<file path="src/rtl/column_pkg.sv">
// Shared parameters, pixel state encoding and word/config field positions
// for the 16-pixel readout column.
package column_pkg;

    localparam int NPIX   = 16;
    localparam int TS_W   = 9;
    localparam int TOT_W  = 12;
    localparam int ADDR_W = $clog2(NPIX);
    localparam int CFG_W  = 4 * NPIX;
    localparam int COL_W  = 1 + ADDR_W + TS_W + TOT_W;

    // col_data layout: {valid, addr, toa, tot}
    localparam int COL_VALID_BIT = COL_W - 1;
    localparam int COL_ADDR_LSB  = TS_W + TOT_W;
    localparam int COL_TOA_LSB   = TOT_W;
    localparam int COL_TOT_LSB   = 0;

    // Bit positions inside each pixel's configuration nibble
    localparam int CFG_EN_BIT   = 3;
    localparam int CFG_TP_BIT   = 2;
    localparam int CFG_TRIM_LSB = 0;

    typedef enum logic [1:0] {
        IDLE  = 2'd0,
        BUSY  = 2'd1,
        READY = 2'd2
    } pix_state_e;

    function automatic logic [TOT_W-1:0] sat_inc(input logic [TOT_W-1:0] v);
        return (v == {TOT_W{1'b1}}) ? v : v + TOT_W'(1);
    endfunction

endpackage

</file>
<file path="src/rtl/super_pixel_cell.sv">
// Single pixel front-end: ToA/ToT capture in mode 0, shutter-gated hit
// counting in mode 1, released to IDLE when the column reads it out.
module super_pixel_cell
    import column_pkg::*;
(
    input  logic             clk_40MHz,
    input  logic             rst_n,
    input  logic             i_clear,
    input  logic             i_mode,
    input  logic             i_eh,
    input  logic             i_shutter,
    input  logic             i_shutter_fall,
    input  logic [TS_W-1:0]  i_ts,
    input  logic             i_rd,
    output logic             o_ready,
    output logic [TS_W-1:0]  o_toa,
    output logic [TOT_W-1:0] o_tot
);

    pix_state_e       r_state;
    logic [TS_W-1:0]  r_toa;
    logic [TOT_W-1:0] r_tot;
    logic             r_eh_d;
    logic             w_rise;

    assign w_rise  = i_eh & ~r_eh_d;
    assign o_ready = (r_state == READY);
    assign o_toa   = r_toa;
    assign o_tot   = r_tot;

    // Pixel state machine with ToA/ToT/count registers and hit edge history
    always_ff @(posedge clk_40MHz or negedge rst_n) begin
        if (!rst_n) begin
            r_state <= IDLE;
            r_toa   <= '0;
            r_tot   <= '0;
            r_eh_d  <= 1'b0;
        end else if (i_clear) begin
            r_state <= IDLE;
            r_toa   <= '0;
            r_tot   <= '0;
            r_eh_d  <= 1'b0;
        end else begin
            r_eh_d <= i_eh;
            if (i_rd) begin
                // Readout wins over any hit arriving in the same cycle
                r_state <= IDLE;
                r_toa   <= '0;
                r_tot   <= '0;
            end else begin
                case (r_state)
                    IDLE: begin
                        if (!i_mode) begin
                            if (w_rise) begin
                                r_toa   <= i_ts;
                                r_tot   <= TOT_W'(1);
                                r_state <= BUSY;
                            end else begin
                                r_state <= IDLE;
                            end
                        end else begin
                            r_toa <= '0;
                            if (i_shutter && w_rise) begin
                                r_tot <= sat_inc(r_tot);
                            end else begin
                                r_tot <= r_tot;
                            end
                            if (i_shutter_fall && (r_tot != '0)) begin
                                r_state <= READY;
                            end else begin
                                r_state <= IDLE;
                            end
                        end
                    end
                    BUSY: begin
                        if (i_eh) begin
                            r_tot <= sat_inc(r_tot);
                        end else begin
                            r_state <= READY;
                        end
                    end
                    READY: begin
                        r_state <= READY;
                    end
                    default: begin
                        r_state <= IDLE;
                        r_toa   <= '0;
                        r_tot   <= '0;
                    end
                endcase
            end
        end
    end

endmodule

</file>
<file path="src/rtl/column_super_pixel.sv">
// Readout column: config shift register, 16 pixel cells, priority arbiter
// and handshaked readout register. Optional hit_or_column via HIT_OR_COLUMN_EN.
module column_super_pixel
    import column_pkg::*;
(
    input  logic             clk_40MHz,
    input  logic             rst_n,
    input  logic             rst_n_pixel,
    input  logic [NPIX-1:0]  hit,
    input  logic             Dpulse,
    input  logic [TS_W-1:0]  TimeStamp,
    input  logic             mode,
    input  logic             shutter,
    input  logic [5:0]       config_info,
    input  logic             shake_hands_col,
    output logic [CFG_W-1:0] config_DAC,
    output logic [COL_W-1:0] col_data
`ifdef HIT_OR_COLUMN_EN
    ,
    output logic             hit_or_column
`endif
);

    logic [CFG_W-1:0]  r_config;
    logic [COL_W-1:0]  r_col_data;
    logic              r_mode_d;
    logic              r_shutter_d;

    logic [NPIX-1:0]   w_en;
    logic [NPIX-1:0]   w_tp;
    logic [NPIX-1:0]   w_eh;
    logic [NPIX-1:0]   w_ready;
    logic [NPIX-1:0]   w_rd;
    logic [TS_W-1:0]   w_toa [NPIX];
    logic [TOT_W-1:0]  w_tot [NPIX];
    logic              w_clear;
    logic              w_load;
    logic              w_shutter_fall;
    logic              w_sel_valid;
    logic [ADDR_W-1:0] w_sel_addr;
    logic [TS_W-1:0]   w_sel_toa;
    logic [TOT_W-1:0]  w_sel_tot;

    assign config_DAC     = r_config;
    assign col_data       = r_col_data;
    assign w_clear        = ~rst_n_pixel | (mode != r_mode_d);
    assign w_load         = ~r_col_data[COL_VALID_BIT] | shake_hands_col;
    assign w_shutter_fall = r_shutter_d & ~shutter;
    assign w_eh           = w_en & (hit | ({NPIX{Dpulse}} & w_tp));
    assign w_sel_toa      = w_toa[w_sel_addr];
    assign w_sel_tot      = w_tot[w_sel_addr];

    // Config shift register: only the 2'b11 command shifts a nibble in
    always_ff @(posedge clk_40MHz or negedge rst_n) begin
        if (!rst_n) begin
            r_config <= '0;
        end else if (config_info[5:4] == 2'b11) begin
            r_config <= {config_info[3:0], r_config[CFG_W-1:4]};
        end else begin
            r_config <= r_config;
        end
    end

    // Mode and shutter history for change/falling-edge detection
    always_ff @(posedge clk_40MHz or negedge rst_n) begin
        if (!rst_n) begin
            r_mode_d    <= 1'b0;
            r_shutter_d <= 1'b0;
        end else begin
            r_mode_d    <= mode;
            r_shutter_d <= shutter;
        end
    end

    // Lowest-index READY pixel wins the readout slot
    always_comb begin
        w_sel_valid = 1'b0;
        w_sel_addr  = '0;
        for (int i = NPIX - 1; i >= 0; i--) begin
            if (w_ready[i]) begin
                w_sel_valid = 1'b1;
                w_sel_addr  = ADDR_W'(i);
            end else begin
                w_sel_valid = w_sel_valid;
            end
        end
    end

    // Readout register; invalid slots keep the previous payload fields
    always_ff @(posedge clk_40MHz or negedge rst_n) begin
        if (!rst_n) begin
            r_col_data <= '0;
        end else if (w_clear) begin
            r_col_data <= '0;
        end else if (w_load) begin
            if (w_sel_valid) begin
                r_col_data <= {1'b1, w_sel_addr, w_sel_toa, w_sel_tot};
            end else begin
                r_col_data[COL_VALID_BIT] <= 1'b0;
            end
        end else begin
            r_col_data <= r_col_data;
        end
    end

    for (genvar g = 0; g < NPIX; g++) begin : g_pix
        assign w_en[g] = r_config[4*g + CFG_EN_BIT];
        assign w_tp[g] = r_config[4*g + CFG_TP_BIT];
        assign w_rd[g] = w_load & w_sel_valid & (w_sel_addr == ADDR_W'(g)) & ~w_clear;

        super_pixel_cell u_cell (
            .clk_40MHz      (clk_40MHz),
            .rst_n          (rst_n),
            .i_clear        (w_clear),
            .i_mode         (mode),
            .i_eh           (w_eh[g]),
            .i_shutter      (shutter),
            .i_shutter_fall (w_shutter_fall),
            .i_ts           (TimeStamp),
            .i_rd           (w_rd[g]),
            .o_ready        (w_ready[g]),
            .o_toa          (w_toa[g]),
            .o_tot          (w_tot[g])
        );
    end

`ifdef HIT_OR_COLUMN_EN
    logic r_hit_or;

    assign hit_or_column = r_hit_or;

    // Registered column-wide OR of effective hits
    always_ff @(posedge clk_40MHz or negedge rst_n) begin
        if (!rst_n) begin
            r_hit_or <= 1'b0;
        end else begin
            r_hit_or <= |w_eh;
        end
    end
`endif

endmodule

</file>
<file path="config.mk">
export PLATFORM = ihp-sg13g2
export DESIGN_NAME = column_super_pixel
export DESIGN_NICKNAME = d
export VERILOG_FILES = /design/src/rtl/column_pkg.sv /design/src/rtl/super_pixel_cell.sv /design/src/rtl/column_super_pixel.sv
export SDC_FILE = /design/constraint.sdc
export NUM_CORES = 1
export LEC_CHECK = 0
export BUFFER_PORTS_ARGS = -buffer_cell sg13g2_buf_2
export CORE_UTILIZATION = 56
export CTS_BUF_LIST = sg13g2_buf_16
export DETAILED_ROUTE_END_ITERATION = 6
export GPL_TIMING_DRIVEN = 0
export PLACE_DENSITY = 0.76
export SLEW_MARGIN = 20
export SYNTH_ARGS = -nofsm -noshare
export SYNTH_HDL_FRONTEND = slang
export SYNTH_SLANG_ARGS = --single-unit
</file>
<file path="constraint.sdc">
create_clock -name clk_40MHz -period 2.2 [get_ports clk_40MHz]
set_input_delay 0.11 -clock clk_40MHz [delete_from_list [all_inputs] [get_ports clk_40MHz]]
set_output_delay 0.11 -clock clk_40MHz [all_outputs]
set_load 0.005 [all_outputs]
</file>
Word-level counts from Yosys, hierarchy flattened
Index checks and enable logic that the tools add are counted.
{"block": "totals", "reg_bits": 476, "input_bits": 38, "output_inout_bits": 90, "elab_cells": 817}
{"block": "classes", "add_sub_neg": 16, "n_lt_le_gt_ge": 1, "n_eq_ne": 161, "mux": 378, "bitwise_logic": 76, "reduce_logical": 116}
{"cell": "12-bit two-way mux", "n": 114}
{"cell": "9-bit two-way mux", "n": 66}
{"cell": "12-bit case mux with 3 select lines", "n": 16}
{"cell": "9-bit case mux with 2 select lines", "n": 16}
{"cell": "12-bit by 1-bit adder with 12-bit output (second input constant)", "n": 16}
{"cell": "12-bit == test (second input constant)", "n": 16}
{"cell": "12-bit nonzero test", "n": 16}
{"cell": "2-bit two-way mux", "n": 80}
{"cell": "5-bit by 3-bit != test with 1-bit output (second input constant)", "n": 32}
{"cell": "4-bit by 3-bit != test with 1-bit output (second input constant)", "n": 32}
{"cell": "2-bit case mux with 3 select lines", "n": 16}
{"cell": "4-bit two-way mux", "n": 16}
{"cell": "4-bit AND reduction", "n": 16}
{"cell": "26-bit two-way mux", "n": 2}
{"cell": "1-bit AND", "n": 50}
{"cell": "1-bit two-way mux", "n": 49}
{"cell": "12-bit binary-select mux with 4-bit select", "n": 1}
{"cell": "3-bit by 1-bit != test with 1-bit output (second input constant)", "n": 16}
{"cell": "3-bit by 2-bit != test with 1-bit output (second input constant)", "n": 16}
{"cell": "9-bit binary-select mux with 4-bit select", "n": 1}
{"cell": "2-bit == test (second input constant)", "n": 17}
{"cell": "2-bit AND reduction", "n": 17}
{"cell": "16-bit AND", "n": 2}
{"cell": "2-bit by 1-bit == test with 1-bit output (second input constant)", "n": 16}
{"cell": "16 further kinds", "n": 109}

Longest topological paths before layout
Gate-level depths: netlist (run 1).
{"block": "depth", "ltp_word": 24, "mapped_depth": 16}

By module
A second synthesis (run 1) with hierarchy kept.
{"block": "hier_totals", "hier_cells": 3350, "area_unflattened_um2": 51636.8}
{"module": "super_pixel_cell at g_pix[0].u_cell ...", "n_inst": 15, "cells_per_inst": 162, "area_per_inst_um2": 2466.9, "seq_area_each_um2": 1175.7}
{"module": "column_super_pixel", "n_inst": 1, "cells_per_inst": 754, "area_per_inst_um2": 12134.3, "seq_area_each_um2": 4507.0}
{"module": "super_pixel_cell at g_pix[14].u_cell", "n_inst": 1, "cells_per_inst": 166, "area_per_inst_um2": 2499.5, "seq_area_each_um2": 1175.7}

Worst setup path before layout (run 1)
Ideal clock, no wire load.
{"block": "synth_path", "path_type": "flip-flop to flip-flop", "start": "register g_pix[11].u_cell.r_state[0]", "end": "register g_pix[5].u_cell.r_tot[0]", "setup_ns": 0.122, "arrival_ns": 1.604, "required_time_ns": 2.078, "setup_slack_ns": 0.474, "path_stages_with_launch": 16, "n_path_buf": 7, "cell_sequence": "dfrbpq_1 -> buf_8 -> nand2b_1 -> buf_2 -> nand4_1 -> or2_2 -> buf_8 -> a21o_2 -> buf_8 -> a21oi_1 -> buf_4 -> a21o_1 -> buf_2 -> and2_1 -> buf_2 -> mux2_1"}
{"block": "synth_via", "elab_chain_cells": 18}
{"item": "start: declaration", "line": "super_pixel_cell.sv:20", "rtl": "pix_state_e r_state;"}
{"item": "start signal: assignment", "line": "super_pixel_cell.sv:34", "rtl": "r_state <= IDLE;"}
{"item": "start signal: assignment", "line": "super_pixel_cell.sv:39", "rtl": "r_state <= IDLE;"}
{"item": "start signal: assignment", "line": "super_pixel_cell.sv:47", "rtl": "r_state <= IDLE;"}
{"item": "2-bit == test (*)", "line": "super_pixel_cell.sv:27", "rtl": "assign o_ready = (r_state == READY);"}
{"item": "4-bit two-way mux / 1-bit two-way mux (equally long branches) (12 in a row)", "line": "column_super_pixel.sv:80", "rtl": "if (w_ready[i]) begin"}
{"item": "4-bit by 3-bit == test with 1-bit output / 1-bit AND (equally long branches)", "line": "column_super_pixel.sv:109", "rtl": "assign w_rd[g] = w_load & w_sel_valid & (w_sel_addr == ADDR_W'(g)) & ~w_clear;"}
{"item": "1-bit AND (*) (2 in a row)", "line": "column_super_pixel.sv:109"}
{"item": "5-bit by 3-bit != test with 1-bit output (no source line) (tied with other cells)"}
{"item": "4-bit AND reduction (no source line) / 12-bit two-way mux (equally long branches)"}
{"item": "end signal: assignment", "line": "super_pixel_cell.sv:64", "rtl": "r_tot <= sat_inc(r_tot);"}
{"item": "end signal: assignment", "line": "super_pixel_cell.sv:66", "rtl": "r_tot <= r_tot;"}
{"item": "end signal: assignment", "line": "super_pixel_cell.sv:77", "rtl": "r_tot <= sat_inc(r_tot);"}
{"item": "end: declaration", "line": "super_pixel_cell.sv:22", "rtl": "logic [TOT_W-1:0] r_tot;"}
Mark *: on every way between the ends. The rest lies on a longest branch, timed or not.
A chain may end at the register's enable or synchronous reset.

Worst setup path after layout (run 1)
{"block": "layout_path", "start": "register r_col_data[25] (netlist: col_data[25])", "end": "register r_col_data[9] (netlist: col_data[9])"}
{"block": "layout_via", "elab_chain_cells": 4}
{"item": "start: declaration", "line": "column_super_pixel.sv:25", "rtl": "logic [COL_W-1:0] r_col_data;"}
{"item": "start signal: assignment", "line": "column_super_pixel.sv:97", "rtl": "r_col_data <= {1'b1, w_sel_addr, w_sel_toa, w_sel_tot};"}
{"item": "start signal: assignment", "line": "column_super_pixel.sv:102", "rtl": "r_col_data <= r_col_data;"}
{"item": "1-bit NOT", "line": "column_super_pixel.sv:47", "rtl": "assign w_load = ~r_col_data[COL_VALID_BIT] | shake_hands_col;"}
{"item": "1-bit bitwise OR", "line": "column_super_pixel.sv:47"}
{"item": "2-bit nonzero test (no source line)"}
{"item": "2-bit AND reduction (no source line)"}
Every way passes these cells.

==> results of run 1 <==
==> logic make-up (layout without fill, tap and decap cells) <==
group / Yosys count / in the layout / share of synthesized area
buf+inv: 824 / 1383 / 0.129
simple gates: 1118 / 1118 / 0.198
mux: 105 / 105 / 0.0368
xor+xnor: 1 / 1 / 0.000280
compound gates: 932 / 932 / 0.186
flops: 476 / 476 / 0.450
==> cells in the final DEF (no fill, tap or decap), types with 7 or more instances in the layout <==
cell type and n:
o21ai_1 299, nand2_1 225, nand2b_1 55, nor4_1 61, buf_1 527, or2_1 19, dfrbpq_1 470, nor2b_1 33
a21oi_2 28, nor2_1 155, a22oi_1 198, nor2_2 13, nand3b_1 17, buf_4 87, dlygate4sd3_1 7, nor3_2 8
inv_1 301, and4_1 40, nor3_1 69, and3_1 31, nand3_1 154, nand4_1 69, nand2_2 8, a221oi_1 77
buf_8 75, buf_16 90, mux2_1 104, a21o_1 81, a21oi_1 244, and2_1 132, buf_2 294
==> repair_timing <==
item	4_1_cts	5_1_grt
setup buffers	28	62
gates resized for setup	177	110
pin swaps	34	57
hold buffers	6	1
endpoints found under the setup margin	324	279
endpoints found under the hold margin	6	1
==> state kept, by name, indices dropped and copies added (netlist names) <==
register	flops
r_shutter_d	1
config_DAC	64
col_data	26
g_pix.u_cell.r_eh_d	16
g_pix.u_cell.r_state	32
g_pix.u_cell.o_toa	144
g_pix.u_cell.o_tot	192
r_mode_d	1
==> power by group <==
part	internal (uW)	switching [uW]	total [uW]
combinational	1780	2380	4160
clock	5350	2760	8120
sequential	12600	308	12900
total	19700	5450	25200
==> path summary, 6_finish.rpt <==
check	depth (start not counted)	startpoint	slack [ps]	endpoint
worst max register to register	14	col_data[25]$_DFFE_PN0P_	-60	col_data[9]$_DFFE_PN0P_
min in group asynchronous	3	rst_n	520	g_pix[5].u_cell.o_tot[4]$_DFFE_PN0P_
max in group asynchronous	6	rst_n	900	g_pix[12].u_cell.o_tot[11]$_DFFE_PN0P_
worst max-delay path	14	col_data[25]$_DFFE_PN0P_	-60	col_data[9]$_DFFE_PN0P_
worst min register to register	2	g_pix[4].u_cell.o_toa[5]$_DFFE_PN0P_	300	g_pix[4].u_cell.o_toa[5]$_DFFE_PN0P_
worst min-delay path	3	TimeStamp[0]	60	g_pix[10].u_cell.o_toa[0]$_DFFE_PN0P_
==> critical path, stage by stage, from the launching register on <==
cell and delay (ps):
dfrbpq_1 180, nand2b_1 50, buf_1 180, buf_1 330, nand2_1 100, buf_1 190, nor2_2 90, buf_4 130
buf_1 80, buf_1 100, buf_1 240, and2_1 230, a22oi_1 90, nand4_1 60, a21o_1 90
==> routing by layer <==
metal	part of all wire	wire length, um
Metal3	0.44	67300
Metal5	0.021	3160
Metal2	0.41	62400
Metal4	0.13	19700
==> through the flow <==
| step | power, uW | worst slack [ps] | utilization | hold slack, ps |
|---|---|---|---|---|
| floorplan | 14800 | 474 | - | 142 |
| global placement | 16400 | -4140 | 0.575 | 210 |
| detailed placement | 16500 | -1200 | 0.597 | 212 |
| CTS | 24800 | 0.680 | 0.649 | 7.64 |
| global route | 25700 | -84.3 | 0.660 | 34.7 |
| finish | 25200 | -58.8 | 0.660 | 61.2 |
==> layout make-up <==
cell class	count	area, um^2	area share
Clock inverter	1	10.9	0.000179
Timing Repair Buffer	493	4960	0.0818
Buffer	506	5080	0.0838
Inverter	302	1650	0.0271
Sequential cell	476	23300	0.385
Multi-Input combinational cell	2156	22000	0.362
Clock buffer	81	3670	0.0606
==> out/qor.txt, run 1 <==
status: finished with violations
failing checks: fanout limit, setup timing
Via-to-Cell Ratio: 7.29
Vias: 29300
Pre-antenna DRT Iters: 5
GRT overflow: 0
Setup violations, final: 11
most frequent cells after synthesis: 476 x dfrbpq_1, 301 x inv_1, 299 x o21ai_1, 279 x buf_1, 251 x a21oi_1
VDD IR max: 0.0170 V
most frequent cell after synthesis: dfrbpq_1
placed instance area: 54900 um^2
core area: 91900 um^2
max-fanout violation count: 1
antenna cells: 0
Fin Clk Skew: 17.0 ps
fraction of layout cells with a size suffix above 1: 0.159
drt total wl: 153000 um
Synth top area share: 0.450
# IOs: 128
minimum clock period: 2260 ps
Pins Over Slew Limit: 0
Leakage: 2.38 uW
# fillers: 4467
commonest register cell after synthesis: dfrbpq_1
Metal3 usage: 0.269
Worst-Skew Late Latency: 340 ps
grt peak-use layer: Metal2
RSZ-0062 raised after global routing: yes
Hold Violations, Final: 0
Setup WS post-layout: -58.8 ps
Startpoint Class: flop
largest net degree at the start of global routing: 17
# Taps: 0
Ys Warns: 1
worst endpoint required time: 2410 ps
DR WL/cell: 38.0 um
Metal4 usage: 0.0366
FP Rows: 80
root buf cell: buf_16
Port Buffers: 116
placed cells: 3852
Synth Register Bits: 476
syn_area_per_cell: 15.0 um^2
WS Path Type: flop to flop
clock tree buffer depth: 3
DIE AREA: 115000 um^2
Max Fclk: 443 MHz
Netlist Area Pre-Place: 51800 um^2
DR DRC count: 0
grt Metal2 use: 0.365
clock buffer count from CTS: 77
Synth area leader: dfrbpq_1
vias in the first global route: 27100
Crit Path Max Fanout: 8
clock sink count: 476
post-route cell area: 60700 um^2
critical path capture point type: flop
fin crit share: 1.03
die height: 339 um
routability congestion estimate: 0.589
dominant cells by area after synthesis: dfrbpq_1 45%, o21ai_1 5.2%, a21oi_1 4.4%, a22oi_1 4.1%, buf_1 3.9%
Net Count, Synth: 3494
HP Class: input pin to flop
Distinct cells, synth: 40
max cap viols: 0
clock-pin slew on the worst setup and hold paths: 30 ps
global-route wire length before repair: 216000 um
Final ANT Viol Nets: 0
DR iter-0 viols: 3160
non-filler cells, final: 4015
register area share after synthesis: 0.450
Tightest Pin Transition: 475 ps
Mapped Cells: 3456
initial antenna violation count: 0
chip width: 339 um
Starting Density: 0.564
power per cell area: 415 nW/um^2
CTS tree: built
Area growth, synth to finish: 17.1%
total track usage: 0.167
post-detail-place hpwl: 118000 um
Rel. slew slack: 0.811
H-tree depth: 4
final setup TNS: -282 ps
Final #Nets: 4050
critical path arrival: 2470 ps
Note: power is estimated with default switching activity, not from simulation.
==> run 2: changes to the inputs <==
Settings changed: CELL_PAD_IN_SITES_DETAIL_PLACEMENT set to 2, CELL_PAD_IN_SITES_GLOBAL_PLACEMENT set to 2, CORE_UTILIZATION 56 to 41, PLACE_DENSITY 0.76 to unset, PLACE_DENSITY_LB_ADDON set to 0.1.
==> out/qor.txt, run 2 (synthesis results as in run 1) <==
Net Sw Frac: 0.232
critical path capture point type: flop
Port Buffers: 116
largest net degree at the start of global routing: 17
fin crit share: 1.06
clock sink count: 476
Leakage: 4.27 uW
GRT overflow: 0
# Taps: 0
antenna cells: 0
total track usage: 0.161
slowest CP cell: a221oi_1
DIE AREA: 152000 um^2
Rel. slew slack: 0.787
max cap viols: 0
commonest non-fill, non-tap cells in the layout: 562 x buf_1, 467 x dfrbpq_1, 300 x inv_1
routability congestion estimate: 0.572
minimum clock period: 2330 ps
Flop pwr share: 0.500
hold depth: 3
failing checks: fanout limit, setup timing
post-detail-place hpwl: 154000 um
placed instance area: 54900 um^2
# fillers: 7928
CP most frequent cell: a221oi_1
RSZ-0062 raised after global routing: yes
clock-pin slew on the worst setup and hold paths: 30 ps
clock buffer count from CTS: 77
fraction of layout cells with a size suffix above 1: 0.171
Final #Nets: 4111
Tightest Pin Transition: 533 ps
Critical Path Max Stage Delay: 400 ps
non-filler cells, final: 4076
Setup WS post-layout: -131 ps
die height: 390 um
Fin Clk Skew: 16.5 ps
CTS tree: built
placed cells: 3849
global-route wire length before repair: 270000 um
DR iter-0 viols: 2615
Setup violations, final: 38
Pins Over Slew Limit: 0
worst path cell trace: buf_8 > nor2b_2 > a221oi_1 > or4_1 > a221oi_1 > buf_4 > buf_16 > mux2_1 > a221oi_1 > nand4_1 > a21o_1
max reg flops: 192
Final ANT Viol Nets: 0
worst-case reg-to-reg path depth: 11
status: finished with violations
Sw Pwr: 6000 uW
max-fanout violation count: 1
VDD IR max: 0.0166 V
Pre-antenna DRT Iters: 5
Crit path max-delay family: compound AO/OA/AOI/OAI gates
H-tree depth: 4
Via-to-Cell Ratio: 7.29
FP Rows: 93
Vias: 29700
Critical Path Stages: 11
Starting Density: 0.415
core area: 125000 um^2
Max Fclk: 429 MHz
HP Class: input pin to flop
power per cell area: 419 nW/um^2
final core utilization: 0.494
Area growth, synth to finish: 19.2%
Startpoint Class: flop
WS Path Type: flop to flop
DR DRC count: 0
chip width: 390 um
drt total wl: 196000 um
DR WL/cell: 48.1 um
Overall Power: 25900 uW
initial antenna violation count: 0
vias in the first global route: 29600
Clock power frac: 0.319
Int Pwr: 19900 uW
combinational fraction of design power: 0.181
count of buffer and inverter cells on the critical path: 3
critical path arrival: 2550 ps
Worst-Skew Late Latency: 350 ps
post-route cell area: 61700 um^2
root buf cell: buf_16
final setup TNS: -1040 ps
worst endpoint required time: 2410 ps
clock tree buffer depth: 3
# IOs: 128
commonest non-fill, non-tap cell in the layout: buf_1
Hold Violations, Final: 0
Crit Path Max Fanout: 4
## run 2: cell count changes in the layout (fill, tap and decap cells not counted), moves of 4 or more
cell     previous run  this run
a21oi_1           244       240
a21oi_2            28        32
and2_1            132       128
and2_2              2         6
buf_1             527       562
buf_16             90        97
buf_4              87        98
buf_8              75        84
nor2b_1            33        29
nor2b_2             6        10
## run 2: through the flow
step	hold slack [ps]	worst slack, ps
4_1_cts	33.3	-104
2_1_floorplan	142	474
5_1_grt	40.0	-134
6_report	116	-131
3_5_place_dp	218	-1540
3_3_place_gp	220	-4440
## run 2: path summary, 6_finish.rpt
check | start | end | slack (ps)
max | g_pix[11].u_cell.r_state[1]$_DFFE_PN0P_ | col_data[16]$_DFFE_PN0P_ | -130
min | TimeStamp[5] | g_pix[3].u_cell.o_toa[5]$_DFFE_PN0P_ | 120
max reg2reg | g_pix[11].u_cell.r_state[1]$_DFFE_PN0P_ | col_data[16]$_DFFE_PN0P_ | -130
min reg2reg | g_pix[12].u_cell.o_toa[8]$_DFFE_PN0P_ | g_pix[12].u_cell.o_toa[8]$_DFFE_PN0P_ | 300
max in group asynchronous | rst_n | g_pix[9].u_cell.o_tot[11]$_DFFE_PN0P_ | 550
min in group asynchronous | rst_n | g_pix[3].u_cell.r_state[0]$_DFFE_PN0P_ | 440
## run 2: power groups by stage
stage          sequential [uW]  combinational, uW  clock (uW)
2_1_floorplan            12900               1850           0
3_3_place_gp             13200               3400           0
3_5_place_dp             13000               3830           0
4_1_cts                  12900               4330        8240
5_1_grt                  13000               4900        8570
6_report                 12900               4670        8270
## run 2: timing repair
item / in CTS / in global routing
hold buffers: 7 / 0
hold endpoints to repair: 7 / 0
endpoints found under the setup margin: 363 / 305
setup buffers: 67 / 100
pin swaps: 50 / 63
resized for setup: 275 / 133
## run 2: worst reg2reg max path, delay by kind of cell (launching register included)
| kind | cells | stage delay (ps) |
|---|---|---|
| AO/OA/AOI/OAI | 4 | 860 |
| flip-flops | 1 | 190 |
| buffers and inverters | 3 | 370 |
| AND/OR/NAND/NOR | 3 | 630 |
| multiplexers | 1 | 160 |
## run 2: cell type report
class	instances	area, um^2	share of cell area
buffer	500	5250	0.0850
clock buffer	81	3670	0.0595
clock inverter	1	10.9	0.000176
inverter	302	1650	0.0267
multi-input combinational	2156	22100	0.358
sequential	476	23300	0.378
timing repair buffer	560	5740	0.0929
## run 2: layer usage
metal,GRT usage,routed length [um],vias to the layer above
Metal4,0.0166,15100,37
Metal2,0.385,93800,14900
Metal5,0.00225,835,-
Metal3,0.254,86200,1355
Metal1,-,-,13400
